**src/rtl/otf_pkg.sv**
```systemverilog
// Shared definitions for the on-the-fly converter: FSM state encoding,
// signed-digit rail codes and the digit counter width helper.
package otf_pkg;

    typedef enum logic [1:0] {
        IDLE,
        SKIP,
        ACC
    } state_t;

    // {d_p, d_n} rail codes; 2'b11 is a redundant zero
    localparam logic [1:0] POS  = 2'b10;
    localparam logic [1:0] NEG  = 2'b01;
    localparam logic [1:0] ZERO = 2'b00;

    // Counter must reach both the skip length and the digit count
    function automatic int unsigned cnt_width(input int unsigned n, input int unsigned od);
        int unsigned m;
        m = (n > od) ? n : od;
        return (m < 1) ? 1 : $clog2(m + 1);
    endfunction

endpackage

```
**src/rtl/otf_converter_if.sv**
```systemverilog
// Stream/result bundle between the online adder side and the parallel side.
// Optional early-sign signals exist only when OTF_EARLY_SIGN_EN is defined.
interface otf_converter_if #(
    parameter int unsigned N = 8
);
    logic         start;
    logic         d_p;
    logic         d_n;
    logic         busy;
    logic         valid_out;
    logic [N:0]   z;
`ifdef OTF_EARLY_SIGN_EN
    logic         sign_valid;
    logic         sign;

    modport master (
        output start, d_p, d_n,
        input  busy, valid_out, z, sign_valid, sign
    );

    modport slave (
        input  start, d_p, d_n,
        output busy, valid_out, z, sign_valid, sign
    );
`else
    modport master (
        output start, d_p, d_n,
        input  busy, valid_out, z
    );

    modport slave (
        input  start, d_p, d_n,
        output busy, valid_out, z
    );
`endif
endinterface

```
**src/rtl/otf_digit_decode.sv**
```systemverilog
// Borrow-save digit decode: (d_p, d_n) to one-hot {pos, zero, neg}.
module otf_digit_decode
    import otf_pkg::*;
(
    input  logic d_p,
    input  logic d_n,
    output logic pos,
    output logic zero,
    output logic neg
);

    // Map the two rails to exactly one of the three digit values
    always_comb begin
        pos  = 1'b0;
        zero = 1'b0;
        neg  = 1'b0;
        case ({d_p, d_n})
            POS:     pos  = 1'b1;
            NEG:     neg  = 1'b1;
            ZERO:    zero = 1'b1;
            default: zero = 1'b1;
        endcase
    end

endmodule

```
**src/rtl/otf_converter.sv**
```systemverilog
// On-the-fly converter: skips ONLINE_DELAY leading digits of a serial
// signed-digit stream, then builds an N-digit two's-complement result
// using the Q / QM = Q-1 register pair so no carry ever propagates.
// Optional feature macro: OTF_EARLY_SIGN_EN (adds sign_valid / sign).
module otf_converter
    import otf_pkg::*;
#(
    parameter int unsigned N            = 8,
    parameter int unsigned ONLINE_DELAY = 2
) (
    input  logic            clk,
    input  logic            rst,
    otf_converter_if.slave  bus
);

    localparam int unsigned    CW          = cnt_width(N, ONLINE_DELAY);
    localparam int unsigned    SKIP_LAST_I = (ONLINE_DELAY == 0) ? 0 : ONLINE_DELAY - 1;
    localparam logic [CW-1:0]  SKIP_LAST   = CW'(SKIP_LAST_I);
    localparam logic [CW-1:0]  ACC_LAST    = CW'(N - 1);

    state_t         state;
    state_t         state_nx;
    logic [CW-1:0]  cnt;
    logic [N:0]     q;
    logic [N:0]     qm;
    logic [N:0]     q_nx;
    logic [N:0]     qm_nx;
    logic [N:0]     z_r;
    logic           valid_r;
    logic           busy;
    logic           pos;
    logic           zero;
    logic           neg;
    logic           start_ok;
    logic           skip_done;
    logic           acc_done;

    otf_digit_decode u_decode (
        .d_p  (bus.d_p),
        .d_n  (bus.d_n),
        .pos  (pos),
        .zero (zero),
        .neg  (neg)
    );

    assign start_ok  = (state == IDLE) && bus.start;
    assign skip_done = (state == SKIP) && (cnt == SKIP_LAST);
    assign acc_done  = (state == ACC)  && (cnt == ACC_LAST);

    // State register
    always_ff @(posedge clk or negedge rst) begin
        if (!rst) begin
            state <= IDLE;
        end else begin
            state <= state_nx;
        end
    end

    // Next-state logic
    always_comb begin
        state_nx = state;
        case (state)
            IDLE: if (bus.start) state_nx = (ONLINE_DELAY == 0) ? ACC : SKIP;
            SKIP: if (skip_done) state_nx = ACC;
            ACC:  if (acc_done)  state_nx = IDLE;
            default: state_nx = IDLE;
        endcase
    end

    // Output logic
    always_comb begin
        busy = (state != IDLE);
    end

    // Shift-append update of Q/QM for the current digit; the MSB falls off
    always_comb begin
        q_nx  = q;
        qm_nx = qm;
        if (pos) begin
            q_nx  = {q[N-1:0], 1'b1};
            qm_nx = {q[N-1:0], 1'b0};
        end
        if (zero) begin
            q_nx  = {q[N-1:0], 1'b0};
            qm_nx = {qm[N-1:0], 1'b1};
        end
        if (neg) begin
            q_nx  = {qm[N-1:0], 1'b1};
            qm_nx = {qm[N-1:0], 1'b0};
        end
    end

    // Digit counter, accumulator pair, result register and valid pulse
    always_ff @(posedge clk or negedge rst) begin
        if (!rst) begin
            cnt     <= '0;
            q       <= '0;
            qm      <= '1;
            z_r     <= '0;
            valid_r <= 1'b0;
        end else begin
            valid_r <= 1'b0;
            if (start_ok) begin
                cnt <= '0;
                q   <= '0;
                qm  <= '1;
            end else if (state == SKIP) begin
                cnt <= skip_done ? '0 : cnt + CW'(1);
            end else if (state == ACC) begin
                q   <= q_nx;
                qm  <= qm_nx;
                cnt <= acc_done ? '0 : cnt + CW'(1);
                if (acc_done) begin
                    z_r     <= q_nx;
                    valid_r <= 1'b1;
                end
            end
        end
    end

    assign bus.busy      = busy;
    assign bus.valid_out = valid_r;
    assign bus.z         = z_r;

`ifdef OTF_EARLY_SIGN_EN
    logic sign_r;
    logic sign_valid_r;

    // Sign is fixed by the first nonzero digit; an all-zero frame reports + at the end
    always_ff @(posedge clk or negedge rst) begin
        if (!rst) begin
            sign_r       <= 1'b0;
            sign_valid_r <= 1'b0;
        end else if (start_ok) begin
            sign_r       <= 1'b0;
            sign_valid_r <= 1'b0;
        end else if ((state == ACC) && !sign_valid_r) begin
            if (!zero) begin
                sign_r       <= neg;
                sign_valid_r <= 1'b1;
            end else if (acc_done) begin
                sign_r       <= 1'b0;
                sign_valid_r <= 1'b1;
            end
        end
    end

    assign bus.sign       = sign_r;
    assign bus.sign_valid = sign_valid_r;
`endif

endmodule

```
**src/flat_wrapper.sv**
```systemverilog
// flat-port wrapper written by rule: the top's interface ports become plain ports
module otf_converter_flat import otf_pkg::*;
#(
    parameter int unsigned N            = 8,
    parameter int unsigned ONLINE_DELAY = 2
)
  (clk, rst, bus_start, bus_d_p, bus_d_n, bus_busy, bus_valid_out, bus_z);
  otf_converter_if #(.N(N)) bus_i ();
  input  logic clk;
  input  logic rst;
  input wire logic [$bits(bus_i.start)-1:0] bus_start;
  input wire logic [$bits(bus_i.d_p)-1:0] bus_d_p;
  input wire logic [$bits(bus_i.d_n)-1:0] bus_d_n;
  output wire logic [$bits(bus_i.busy)-1:0] bus_busy;
  output wire logic [$bits(bus_i.valid_out)-1:0] bus_valid_out;
  output wire logic [$bits(bus_i.z)-1:0] bus_z;
  assign bus_i.start = bus_start;
  assign bus_i.d_p = bus_d_p;
  assign bus_i.d_n = bus_d_n;
  assign bus_busy = bus_i.busy;
  assign bus_valid_out = bus_i.valid_out;
  assign bus_z = bus_i.z;
  otf_converter #(.N(N), .ONLINE_DELAY(ONLINE_DELAY)) u_core (.clk(clk), .rst(rst), .bus(bus_i));
endmodule
```
**config.mk**
```make
export PLATFORM = asap7
export DESIGN_NAME = otf_converter_flat
export DESIGN_NICKNAME = d
export VERILOG_FILES = /design/src/rtl/otf_pkg.sv /design/src/rtl/otf_converter_if.sv /design/src/rtl/otf_digit_decode.sv /design/src/rtl/otf_converter.sv /design/src/flat_wrapper.sv
export SDC_FILE = /design/constraint.sdc
export NUM_CORES = 1
export LEC_CHECK = 0
export BUFFER_PORTS_ARGS = -buffer_cell BUFx3_ASAP7_75t_R
export CORE_ASPECT_RATIO = 0.7
export CORE_MARGIN = 1
export CORE_UTILIZATION = 51
export CORNER = TC
export DETAILED_ROUTE_END_ITERATION = 16
export PLACE_DENSITY_LB_ADDON = 0.12
export REMOVE_ABC_BUFFERS = 1
export SYNTH_ARGS = -nofsm -noshare
export SYNTH_HDL_FRONTEND = slang
export SYNTH_SLANG_ARGS = --single-unit
```
**constraint.sdc**
```tcl
# times in ps, capacitances in fF
create_clock -name clk -period 300 [get_ports clk]
set_clock_uncertainty 5 [all_clocks]
set_input_delay 30 -clock clk [delete_from_list [all_inputs] [get_ports clk]]
set_output_delay 30 -clock clk [all_outputs]
set_load 5 [all_outputs]
```
## Word level (Yosys, flattened, before mapping)

Index checks and enable logic that the tools add are counted.

- Bits in registers: 33
- Input port bits: 5
- Logic and storage cells: 59

- Add/subtract/negate cells: 1
- Eq/ne operators: 11
- Mux-type cells: 27
- Bitwise logic cells: 2
- Reduce and logical (&&, ||, !) cells: 12

Operators with widths:

| operator | number |
|---|---|
| 9-bit 2-to-1 mux | 6 |
| 8-bit 2-to-1 mux | 6 |
| 4-bit 2-to-1 mux | 5 |
| 1-bit 2-to-1 mux | 6 |
| 2-bit 2-to-1 mux | 3 |
| 2-bit by 1-bit inequality test with 1-bit output (second input constant) | 3 |
| 2-bit one-hot mux with 3 select lines | 1 |
| 3-bit AND reduction | 2 |
| 4-bit by 1-bit adder with 4-bit output (second input constant) | 1 |
| 2-bit by 1-bit equality test with 1-bit output (second input constant) | 2 |
| 2-bit equality test (second input constant) | 2 |
| 4-bit by 1-bit equality test with 1-bit output (second input constant) | 1 |
| 4-bit by 3-bit equality test with 1-bit output (second input constant) | 1 |
| 4-bit by 1-bit inequality test with 1-bit output (second input constant) | 1 |
| 4-bit AND reduction | 1 |
| 2-bit nonzero test | 2 |
| 1-bit logical AND | 3 |
| 3-bit nonzero test | 1 |
| 2-bit zero test | 1 |
| 2-bit inequality test (second input constant) | 1 |
| 1-bit NOT | 2 |
| 2-bit AND reduction | 1 |
| 2-bit OR reduction | 1 |

## Depth between registers and ports, before layout

Gate-level depths: netlist of run 1.

- Depth after elaboration: 8
- Depth in mapped cells: 6
- Depth with buffers taken out: 5

## Cells and area by module

Synthesis of run 1 repeated with hierarchy kept, for this count alone.

- Cell total of the unflattened synthesis: 205
- Area, all modules: 29.131 µm²

By module, submodules not included:

| module | times used | cells an instance | area each (µm²) |
|---|---|---|---|
| otf_converter | 1 | 201 | 28.664 |
| otf_digit_decode | 1 | 4 | 0.467 |

## Least setup slack after synthesis of run 1

OpenSTA, ideal clock, no wires.

- Path kind: register to register
- Start: register u_core.cnt[1]
- End: register u_core.z_r[2] (netlist: u_core.bus.z[2])
- Setup time: 23.0 ps
- Arrival: 232.8 ps
- Slack: 39.1 ps
- Stages on the path, launching flop included: 6
- Path buffers: 1
- Clock period less this slack: 260.9 ps
- Path through: DFFASRHQNx1 -> OR2x2 -> OR5x2 -> BUFx6f -> AND2x4 -> AOI21x1

- Cells in the longest elaborated chain, start to end: 3

Ends and longest elaborated chain:

| element | RTL line | RTL |
|---|---|---|
| from (decl) | otf_converter.sv:23 | `logic [CW-1:0] cnt;` |
| from (signal assigned) | otf_converter.sv:108 | `cnt <= skip_done ? '0 : cnt + CW'(1);` |
| from (signal assigned) | otf_converter.sv:112 | `cnt <= acc_done ? '0 : cnt + CW'(1);` |
| 4-bit by 3-bit equality test with 1-bit output | otf_converter.sv:48 | `assign acc_done = (state == ACC) && (cnt == ACC_LAST);` |
| 1-bit logical AND | otf_converter.sv:48 |  |
| 4-bit AND reduction (no source line) | - |  |
| to (signal assigned) | otf_converter.sv:114 | `z_r <= q_nx;` |
| to (decl) | otf_converter.sv:28 | `logic [N:0] z_r;` |

Every way passes these cells.
A chain may end at the register's enable or synchronous reset.

## Worst setup path in the final report of run 1

- Start: register u_core.state[1]
- End: register u_core.z_r[0] (netlist: u_core.bus.z[0])

- Cells in the longest elaborated chain, start to end: 4
- Elaborated cells between the ends (all ways): 8
- Classes of those cells: eq/ne: 2; bitwise: 2; reduce/logical: 4

Ends and longest elaborated chain:

| element | RTL line | RTL |
|---|---|---|
| from (decl) | otf_converter.sv:21 | `state_t state;` |
| from (signal assigned) | otf_converter.sv:55 | `state <= state_nx;` |
| 2-bit zero test | otf_converter.sv:46 | `assign start_ok = (state == IDLE) && bus.start;` |
| 1-bit logical AND | otf_converter.sv:46 |  |
| 1-bit NOT (no source line) | - |  |
| 4-bit AND reduction (no source line) * | - |  |

Mark *: on every way between the ends. The rest lies on a longest branch, timed or not.

==> results of run 1 <==
-- worst paths after layout --
path	endpoint	from	depth (start not counted)
worst max-delay path	u_core.bus.z[0]	u_core.state[1]	4
worst max register to register	u_core.bus.z[0]	u_core.state[1]	4
worst min register to register	u_core.bus.z[0]	u_core.bus.z[0]	1
worst min-delay path	u_core.cnt[3]	rst	4
min in group clk	u_core.cnt[2]	bus_start	4
max in group asynchronous	u_core.bus.z[0]	rst	5
-- tightest hold or removal path, stage by stage --
cell   delay (ps)
BUFx2          13
BUFx2          15
BUFx2          16
BUFx3          28
-- cell usage after synthesis, drive strengths merged (2+ instances only) --
cell type	count	area, sq um
XOR2	2	0.321
OAI22	8	1.17
AO21	18	1.59
AND2	9	1.20
DFFASRHQN	32	12.1
INV	21	0.991
AOI22	7	1.02
NAND2	6	0.525
AOI21	9	1.05
OA21	3	0.306
OR2	2	0.175
AND3	19	1.66
BUF	7	0.656
AO221	2	0.292
MAJ	2	0.277
OAI21	3	0.350
OA211	3	0.350
-- per-layer routing --
metal,vias up,part of all wire
M1,628,-
M2,949,0.44
M3,92,0.45
M4,13,0.090
M5,0,0.021
M6,0,0
M7,-,0
-- cells in the final DEF (no fill, tap or decap), drive strengths merged, types with 6 or more instances in the layout --
cell and n:
AND2 9, AND3 19, AO21 18, AOI21 9
AOI22 7, BUF 30, DFFASRHQN 32, INV 22
NAND2 6, OAI22 8, TIEHI 32
-- power breakdown --
part	switching [W]	leakage, nW	total (W)	internal, W
registers	0.0000450	5.79	0.000226	0.000181
clock network	0.0000426	0.793	0.0000781	0.0000354
logic	0.000133	15.7	0.000247	0.000115
total	0.000220	22.3	0.000551	0.000331
-- metrics by stage --
step,instance area (sq um),instances
final,29.3,256
after global routing,29.3,256
after CTS,29.3,256
after detailed placement,28.3,244
after global placement,28.3,244
after floorplan,25.5,183
-- flip-flops by register name, summed over array words and instances, names as in the netlist --
register,count
u_core.bus.z,9
u_core.qm,8
u_core.state,2
u_core.q,8
u_core.bus.valid_out,1
u_core.cnt,4
-- logic make-up (layout without fill, tap and decap cells) --
kind of cell,after synthesis,count (layout)
flops,32,32
xor+xnor,2,2
other cells,1,32
fa+ha+maj,2,2
buf+inv,28,52
compound gates,54,54
simple gates,40,40
-- layout make-up --
cell class	instances	area, sq um	share of cell area
Multi-Input combinational cell	98	10.9	0.373
Tap cell	42	1.22	0.0417
Tie cell	32	1.40	0.0477
Clock buffer	7	0.642	0.0219
Inverter	21	0.991	0.0338
Clock inverter	1	0.0729	0.00248
Sequential cell	32	12.1	0.413
Timing Repair Buffer	23	1.95	0.0666
-- repair_timing --
item / 4_1_cts / 5_1_grt
endpoints found under the hold margin: 32 / 0
setup buffers: 0 / 0
gates resized for setup: 0 / 0
hold buffers: 4 / 0
==> run_results.csv, run 1 <==
group,metric,value,unit
sta,layout_setup_ws,28.4,ps
pwr,powerDensity,18800,nW/um^2
sta,fin_crit_sh,0.905,
finish,drive_gt1_frac,0.262,
synth,synth_area_per_cell,0.156,sq um
grt,grt_pass1_vias,1469,
sta,slew_violations,0,
cts,clk_pin_slew_worst_paths,28,ps
synth,synth-async-reset-ratio,1.00,
synth,synth_compound_area_frac,0.254,
synth,ys_seq_area_frac,0.490,
synth,synth-xor-area-share,0.0130,
detailed_routing,wl_m4,39,microns
grt,gr-total-overflow,0,
floorplan,die-area,80.9,sq um
grt,grt_pass1_wl,725,microns
synth,synth.distinct_cells,29,
detailed_routing,first_pass_iters,3,
finish,fillCellCount,248,
grt,grt.m4_usage,0.0230,
synth,synth-simple-area-share,0.163,
run_status,status,"complete, no violations",
setup_path,cp.required,340,ps
setup_path,rrSetupSlack,28,ps
finish,syn2layout_area_growth,18.6,%
setup_path,crit_type,"flop to flop",
synth,synth_fa_ha_area_frac,0.0112,
cts,worstSkewPairLatency,51,ps
synth,syn_inst,159,
placed_design,gp_congestion,0.550,
cts,cts_tree,"built",
sta,fmax,3.68,GHz
setup_path,path_buf_inv,1,
detailed_routing,vias,1682,
setup_path,arrival,312,ps
sta,final-hold-violation-count,0,
sta,slew_headroom,0.709,
detailed_routing,wl_per_cell,1.69,microns
placed_design,pre_cts_ws,34.3,ps
synth,synth_seq_cells,32,
sta,tightest_slew,93.1,ps
setup_path,cp_slowest_cell,"DFFASRHQNx1",
detailed_routing,wl_m2,190,microns
run,drv_cap,0,
cts,cts_sinks,32,
detailed_routing,drt_iter0_drc,27,
synth,synth_comb_area_leader,"compound AO/OA/AOI/OAI gates",
finish,antennaDiodeCount,0,
cts,htreeDepth,2,
setup_path,critPathMaxFanout,11,
setup_path,max_stage_delay,94,ps
detailed_routing,wirelength,433,microns
cts,numCtsBuffers,5,
synth,yosysWarnings,1,
cts,clockRootBuffer,"BUFx2",
grt,grt_use_m3,0.126,
sta,fin_crit,272,ps
detailed_routing,wl_m3,194,microns
grt,grt.total_usage,0.0707,
floorplan,die_h,7.83,microns
detailed_routing,drcViolationCount,0,
grt,grt-busiest-layer,"M2",
cts,clk_path_buf_depth,2,
finish,final_util,0.627,
sta,setup_viol,0,
sta,hold_slack,14.6,ps
sta,fin_setup_tns,0,ps
floorplan,io_pins,16,
floorplan,floorplan.initialDensity,0.528,
floorplan,rows,21,
synth,synthesis.area,24.8,sq um
setup_path,worstPathCellList,"OR5x2 > INVx5 > AND3x1 > AOI21x1",
placed_design,hpwl,321,microns
synth,synth_ff_type,"DFFASRHQNx1",
hold_path,hold_class,"input pin to async pin",
placed_design,io_buffer_count,15,
pwr,finalPower,0.000551,W
floorplan,core_region_area,46.8,sq um
floorplan,die_w,10.3,microns
detailed_routing,final_antenna_net_count,0,
sta,rsz0062_at_grt,"no",
grt,grt_use_m2,0.178,
setup_path,end_kind,"flop",
grt,grt_max_degree,22,
setup_path,start_kind,"flop",
setup_path,crit_family,"simple AND/OR/NAND/NOR gates",
finish,final_nets,218,
detailed_routing,viasPerCell,6.57,
pwr,p_leak,22.3,nW
pwr,max-vdd-ir-drop,6.20,mV
No activity file was read; power rests on OpenSTA's default activity.
==> inputs of run 2 (changes only) <==
==> constraint.sdc (replaced) <==
# times in ps, capacitances in fF
create_clock -name clk -period 240 [get_ports clk]
set_clock_uncertainty 5 [all_clocks]
set_input_delay 24 -clock clk [delete_from_list [all_inputs] [get_ports clk]]
set_output_delay 24 -clock clk [all_outputs]
set_load 5 [all_outputs]
==> run 2 against run 1 <==
Compared with the run above:
- sequential share of layout area is 1.2 points lower
- worst hold slack got worse by 6.5 ps
- sequential power is 22% higher
- largest cell class unchanged
==> run_results.csv, run 2 (synthesis gave the netlist of run 1 again) <==
group,metric,value,unit
run_status,status,"complete, no violations",
cts,clk_path_buf_depth,2,
grt,grt_use_m2,0.181,
pwr,p_seq_frac,0.392,
run,drv_cap,0,
pwr,max-vdd-ir-drop,8.64,mV
detailed_routing,drt_iter0_drc,33,
grt,grt_use_m3,0.124,
sta,layout_setup_ws,6.56,ps
cts,clk_pin_slew_worst_paths,31,ps
cts,cts_sinks,32,
floorplan,rows,21,
sta,rsz0062_at_grt,"no",
cts,numCtsBuffers,5,
setup_path,r2r-start,"u_core.cnt[1]",
detailed_routing,final_antenna_net_count,0,
pwr,finalPower,0.000702,W
floorplan,floorplan.initialDensity,0.528,
pwr,p_clk_frac,0.140,
finish,final_util,0.645,
setup_path,rrSetupSlack,7,ps
setup_path,end_kind,"flop",
floorplan,core_region_area,46.8,sq um
cts,cts_tree,"built",
placed_design,gp_congestion,0.561,
grt,grt_max_degree,25,
setup_path,crit_type,"flop to flop",
placed_design,pre_cts_ws,-7.78,ps
sta,final-hold-violation-count,0,
grt,grt-busiest-layer,"M2",
pwr,intPower,0.000424,W
finish,final_cell_mix,"32 x DFFASRHQNx1, 32 x TIEHIx1, 24 x BUFx3",
hold_path,hp-start,"bus_start",
cts,clockRootBuffer,"BUFx2",
grt,gr-total-overflow,0,
hold_path,min_to,"u_core.cnt[3]",
cts,htreeDepth,2,
placed_design,hpwl,319,microns
floorplan,die_h,7.83,microns
floorplan,io_pins,16,
setup_path,cp.required,284,ps
floorplan,die-area,80.9,sq um
setup_path,arrival,277,ps
sta,slew_violations,0,
grt,grt_pass1_wl,727,microns
detailed_routing,vias,1724,
pwr,combPwrFrac,0.468,
setup_path,r2r_cells,6,
placed_design,io_buffer_count,15,
pwr,p_leak,24.1,nW
pwr,power_switching,0.000279,W
setup_path,critPathMaxFanout,7,
pwr,powerDensity,23200,nW/um^2
cts,worstSkewPairLatency,52,ps
hold_path,min_path_cells,4,
detailed_routing,drcViolationCount,0,
sta,tightest_slew,107,ps
setup_path,start_kind,"flop",
sta,fmax,4.28,GHz
grt,grt_pass1_vias,1523,
setup_path,r2r_end,"u_core.bus.z[0]",
floorplan,die_w,10.3,microns
sta,slew_headroom,0.667,
finish,drive_gt1_frac,0.288,
finish,largest_register_ffs,9,
finish,syn2layout_area_growth,22.1,%
detailed_routing,viasPerCell,6.53,
sta,hold_slack,8.15,ps
grt,grt.total_usage,0.0708,
grt,grt.m4_usage,0.0260,
detailed_routing,first_pass_iters,2,
detailed_routing,wirelength,432,microns
detailed_routing,wl_per_cell,1.64,microns
sta,setup_viol,0,
sta,fin_crit,233,ps
sta,fin_crit_sh,0.973,
finish,antennaDiodeCount,0,
finish,final_nets,226,
hold_path,hold_class,"input pin to flop",
pwr,p_sw_frac,0.397,
run 2: changes by cell type in the layout (fill, tap and decap cells not counted), sizes merged:
| cell | before | now |
|---|---|---|
| BUF | 30 | 38 |
run 2: how the worst max path moves through the flow:
| stage | startpoint | end | slack [ps] | depth (start not counted) |
|---|---|---|---|---|
| 3_3_place_gp | u_core.cnt[1] | u_core.bus.z[2] | -5 | 4 |
| 5_1_grt | u_core.cnt[1] | u_core.bus.z[0] | 0.4 | 6 |
| 2_1_floorplan | u_core.state[0] | u_core.bus.z[0] | -69 | 5 |
| 4_1_cts | u_core.cnt[1] | u_core.bus.z[0] | 5 | 6 |
| 6_report | u_core.cnt[1] | u_core.bus.z[0] | 7 | 6 |
| 3_5_place_dp | u_core.cnt[1] | u_core.bus.z[3] | -8 | 4 |
run 2: per-stage QoR:
stage / setup TNS, ps / std cells / instance area, sq um
floorplan: -621 / 183 / 25.5
global placement: -30.9 / 250 / 29.0
detailed placement: -51.1 / 250 / 29.0
CTS: 0 / 264 / 30.2
global route: 0 / 264 / 30.2
finish: 0 / 264 / 30.2
run 2: worst max-delay path: stages, from the launching register on:
cell and delay, ps:
DFFASRHQNx1 65, OR2x2 29, OR5x2 58, BUFx6f 26, INVx5 11, AND3x1 26, AOI21x1 10
run 2: final cells by class:
| cell class | instances | area, sq um |
|---|---|---|
| timing repair buffer | 31 | 2.83 |
| multi-input combinational | 98 | 10.9 |
| clock buffer | 7 | 0.642 |
| tap | 42 | 1.22 |
| inverter | 21 | 0.991 |
| tie | 32 | 1.40 |
| clock inverter | 1 | 0.0729 |
| fill | 250 | 16.6 |
| sequential | 32 | 12.1 |
run 2: power by group through the flow:
stage	Sequential [W]	Clock (W)	Combinational, W
CTS	0.000275	0.0000987	0.000327
global route	0.000279	0.000103	0.000342
finish	0.000276	0.0000982	0.000329
floorplan	0.000293	0	0.000235
global placement	0.000280	0	0.000320
detailed placement	0.000280	0	0.000325
run 2: timing repair:
| item | in CTS | in global routing |
|---|---|---|
| hold buffers | 4 | 0 |
| setup endpoints to repair | 9 | 0 |
| gates resized for setup | 0 | 0 |
| setup buffers | 2 | 0 |
| hold endpoints to repair | 32 | 0 |
run 2: metal layers:
metal  share of wire  up-vias  routed length [microns]
M5             0.021        0                        9
M7                 0        -                        0
M3              0.43      106                      186
M6                 0        0                        0
M2              0.44      961                      189
M1                 -      644                        -
M4              0.11       13                       46
==> inputs of run 3 (changes only) <==
--- a/config.mk
+++ b/config.mk
@@ -15,4 +15,6 @@
 export REMOVE_ABC_BUFFERS = 1
 export SYNTH_ARGS = -nofsm -noshare
 export SYNTH_HDL_FRONTEND = slang
+export SYNTH_HIERARCHICAL = 1
+export SYNTH_MINIMUM_KEEP_SIZE = 0
 export SYNTH_SLANG_ARGS = --single-unit
==> constraint.sdc (replaced) <==
# times in ps, capacitances in fF
create_clock -name clk -period 250 [get_ports clk]
set_clock_uncertainty 5 [all_clocks]
set_input_delay 25 -clock clk [delete_from_list [all_inputs] [get_ports clk]]
set_output_delay 25 -clock clk [all_outputs]
set_load 5 [all_outputs]
==> run 3 against run 2 <==
Compared with the run above:
- flip-flop and latch count increased by 1
- final area is 16% higher
- worst hold slack improved by 3.0 ps
- core utilization is 1.7 points lower
- critical path depth down 2
- combinational power increased by 31%
- global-route usage up 0.42 points
- synthesized area rose by 18%
- sequential share of layout area down 4.4 points
==> run_results.csv, run 3 <==
group,metric,value,unit
synth,synth-xor-area-share,0.0170,
cts,clk_path_buf_depth,2,
synth,synthesis.area,29.1,sq um
synth,synth_most_common_cell,"DFFASRHQNx1",
cts,cts_sinks,33,
detailed_routing,wl_per_cell,1.68,microns
floorplan,io_pins,16,
synth,synth_area_per_cell,0.142,sq um
setup_path,cp_slowest_cell,"DFFASRHQNx1",
finish,final_util,0.628,
detailed_routing,vias,2133,
placed_design,gp_congestion,0.506,
setup_path,r2r-start,"u_core/cnt[1]",
synth,synth_ff_type,"DFFASRHQNx1",
sta,slew_headroom,0.650,
finish,final_cell_mix,"33 x BUFx3, 33 x DFFASRHQNx1, 33 x TIEHIx1",
finish,syn2layout_area_growth,20.0,%
sta,rsz0062_at_grt,"no",
sta,slew_violations,0,
setup_path,max_stage_delay,75,ps
synth,synth_comb_area_leader,"compound AO/OA/AOI/OAI gates",
setup_path,cp.required,220,ps
finish,final-seq-area,12.5,sq um
sta,final-hold-violation-count,0,
placed_design,io_buffer_count,15,
setup_path,path_buf_inv,3,
cts,cts_tree,"built",
finish,fin_area,35.0,sq um
sta,fin_crit_sh,0.961,
placed_design,postPlaceCellArea,33.8,sq um
grt,grt_max_degree,26,
cts,clockRootBuffer,"BUFx2",
floorplan,core_region_area,55.7,sq um
synth,synth_seq_cells,33,
grt,grt_pass1_vias,1802,
pwr,power_switching,0.000312,W
cts,worstSkewPairLatency,51,ps
synth,netlist.area_leader.share,0.429,
setup_path,crit_start,"u_core/state[0]",
pwr,combPwrFrac,0.543,
synth,yosysWarnings,34,
synth,synth.distinct_cells,30,
sta,fin_setup_tns,0,ps
setup_path,crit_family,"flip-flops",
pwr,p_seq_frac,0.347,
synth,syn_inst,205,
sta,tightest_slew,112,ps
detailed_routing,drt_iter0_drc,32,
run_status,status,"complete, no violations",
floorplan,rows,23,
synth,synth_compound_area_frac,0.328,
cts,clk_pin_slew_worst_paths,31,ps
detailed_routing,wirelength,537,microns
finish,fillCellCount,329,
cts,htreeDepth,2,
floorplan,floorplan.initialDensity,0.523,
floorplan,die_w,11.0,microns
synth,synth-async-reset-ratio,1.00,
setup_path,critPathMaxFanout,4,
setup_path,start_kind,"flop",
pwr,p_clk_frac,0.110,
floorplan,die-area,91.8,sq um
detailed_routing,final_antenna_net_count,0,
synth,synthTopCellsByArea,"DFFASRHQNx1 43%, OA21x2 10%, AO21x1 6.6%, AOI211x1 6.0%, NAND2x1 4.5%",
detailed_routing,drcViolationCount,0,
pwr,p_sw_frac,0.394,
synth,ys_seq_area_frac,0.429,
pwr,p_leak,23.7,nW
finish,multi_input_area,14.0,sq um
setup_path,crit_top_cell,"BUFx3",
finish,final_nets,278,
setup_path,worstPathCellList,"BUFx3 > AND2x2 > INVx1 > BUFx3",
sta,setup_viol,0,
grt,gr-total-overflow,0,
cts,numCtsBuffers,5,
synth,synth_common_cells,"33 x DFFASRHQNx1, 29 x OA21x2, 27 x INVx1",
floorplan,die_h,8.32,microns
grt,grt.total_usage,0.0750,
detailed_routing,first_pass_iters,3,
setup_path,arrival,210,ps
pwr,intPower,0.000480,W
hold_path,hold_class,"input pin to async pin",
finish,drive_gt1_frac,0.344,
synth,synth_fa_ha_area_frac,0.00901,
synth,synth_area_leader_cell,"DFFASRHQNx1",
sta,fmax,4.16,GHz
setup_path,end_kind,"primary output",
setup_path,crit_type,"flop to primary output",
detailed_routing,viasPerCell,6.69,
grt,grt_pass1_wl,870,microns
placed_design,hpwl,376,microns
sta,fin_crit,240,ps
pwr,max-vdd-ir-drop,7.91,mV
synth,synth-simple-area-share,0.127,
run,drv_cap,0,
pwr,powerDensity,22600,nW/um^2
finish,antennaDiodeCount,0,
==> run 3: cell types whose count changed in the layout (fill, tap and decap cells not counted), sizes merged, moves of 8 or more <==
cell	delta
AND3	-15
AOI211	+9
BUF	+10
INV	+8
NAND2	+10
OA21	+26
OAI22	-8
==> run 3: path summary, 6_finish.rpt <==
kind,to,slack [ps],depth (start not counted)
setup / recovery,bus_busy,10,4
hold / removal,u_core/qm[1],11,4
setup reg to reg,u_core/bus.z[3],13,5
hold reg to reg,u_core/bus.z[5],64,2
max in group asynchronous,u_core/q[3],142,5
min in group clk,u_core/qm[0],13,3
==> run 3: routing by layer <==
| layer | share of wire | wire (microns) | track usage |
|---|---|---|---|
| M2 | 0.42 | 228 | 0.190 |
| M3 | 0.43 | 233 | 0.127 |
| M4 | 0.12 | 63 | 0.0337 |
| M5 | 0.019 | 10 | 0.0179 |
| M6 | 0 | 0 | 0 |
| M7 | 0 | 0 | 0 |
==> run 3: power groups by stage <==
stage | logic, W | clock network, W | registers, W
2_1_floorplan | 0.000310 | 0 | 0.000289
3_3_place_gp | 0.000416 | 0 | 0.000282
3_5_place_dp | 0.000418 | 0 | 0.000282
4_1_cts | 0.000427 | 0.0000878 | 0.000274
5_1_grt | 0.000449 | 0.0000921 | 0.000279
6_report | 0.000430 | 0.0000871 | 0.000274
==> run 3: cells by family (layout without fill, tap and decap cells) <==
kind of cell             count (synthesis)  count (layout)
AO/OA/AOI/OAI                           84              84
buffers and inverters                   42              78
AND/OR/NAND/NOR                         40              40
flip-flops                              33              33
XOR/XNOR                                 3               3
adder cells (fa/ha/maj)                  2               2
other                                    1              33
==> run 3: cell type report <==
| cell class | count | area share |
|---|---|---|
| clock buffers | 7 | 0.0175 |
| inverters | 30 | 0.0388 |
| multi-input cells | 129 | 0.401 |
| flip-flops and latches | 33 | 0.358 |
| well taps | 46 | 0.0384 |
| tie cells | 33 | 0.0413 |
| repair buffers | 41 | 0.106 |
==> run 3: what timing repair did <==
action                                 CTS  global route
setup buffers                            1             1
endpoints found under the hold margin   34             0
hold buffers                             5             0
setup endpoints to repair                1             1
resized for setup                        0             0
==> run 3: worst min-delay path, cell delays in order <==
cell and delay [ps]:
BUFx2 13, BUFx2 16, BUFx2 16, BUFx3 26
==> run 3: stage by stage <==
step	total power [W]	hold slack, ps	std cells	worst slack [ps]
3_5_place_dp	0.000700	38.3	305	19.2
3_3_place_gp	0.000698	38.3	305	20.2
2_1_floorplan	0.000599	-6.67	225	-67.8
5_1_grt	0.000820	10.1	319	1.18
4_1_cts	0.000789	9.40	318	1.50
6_report	0.000792	11.1	319	9.78
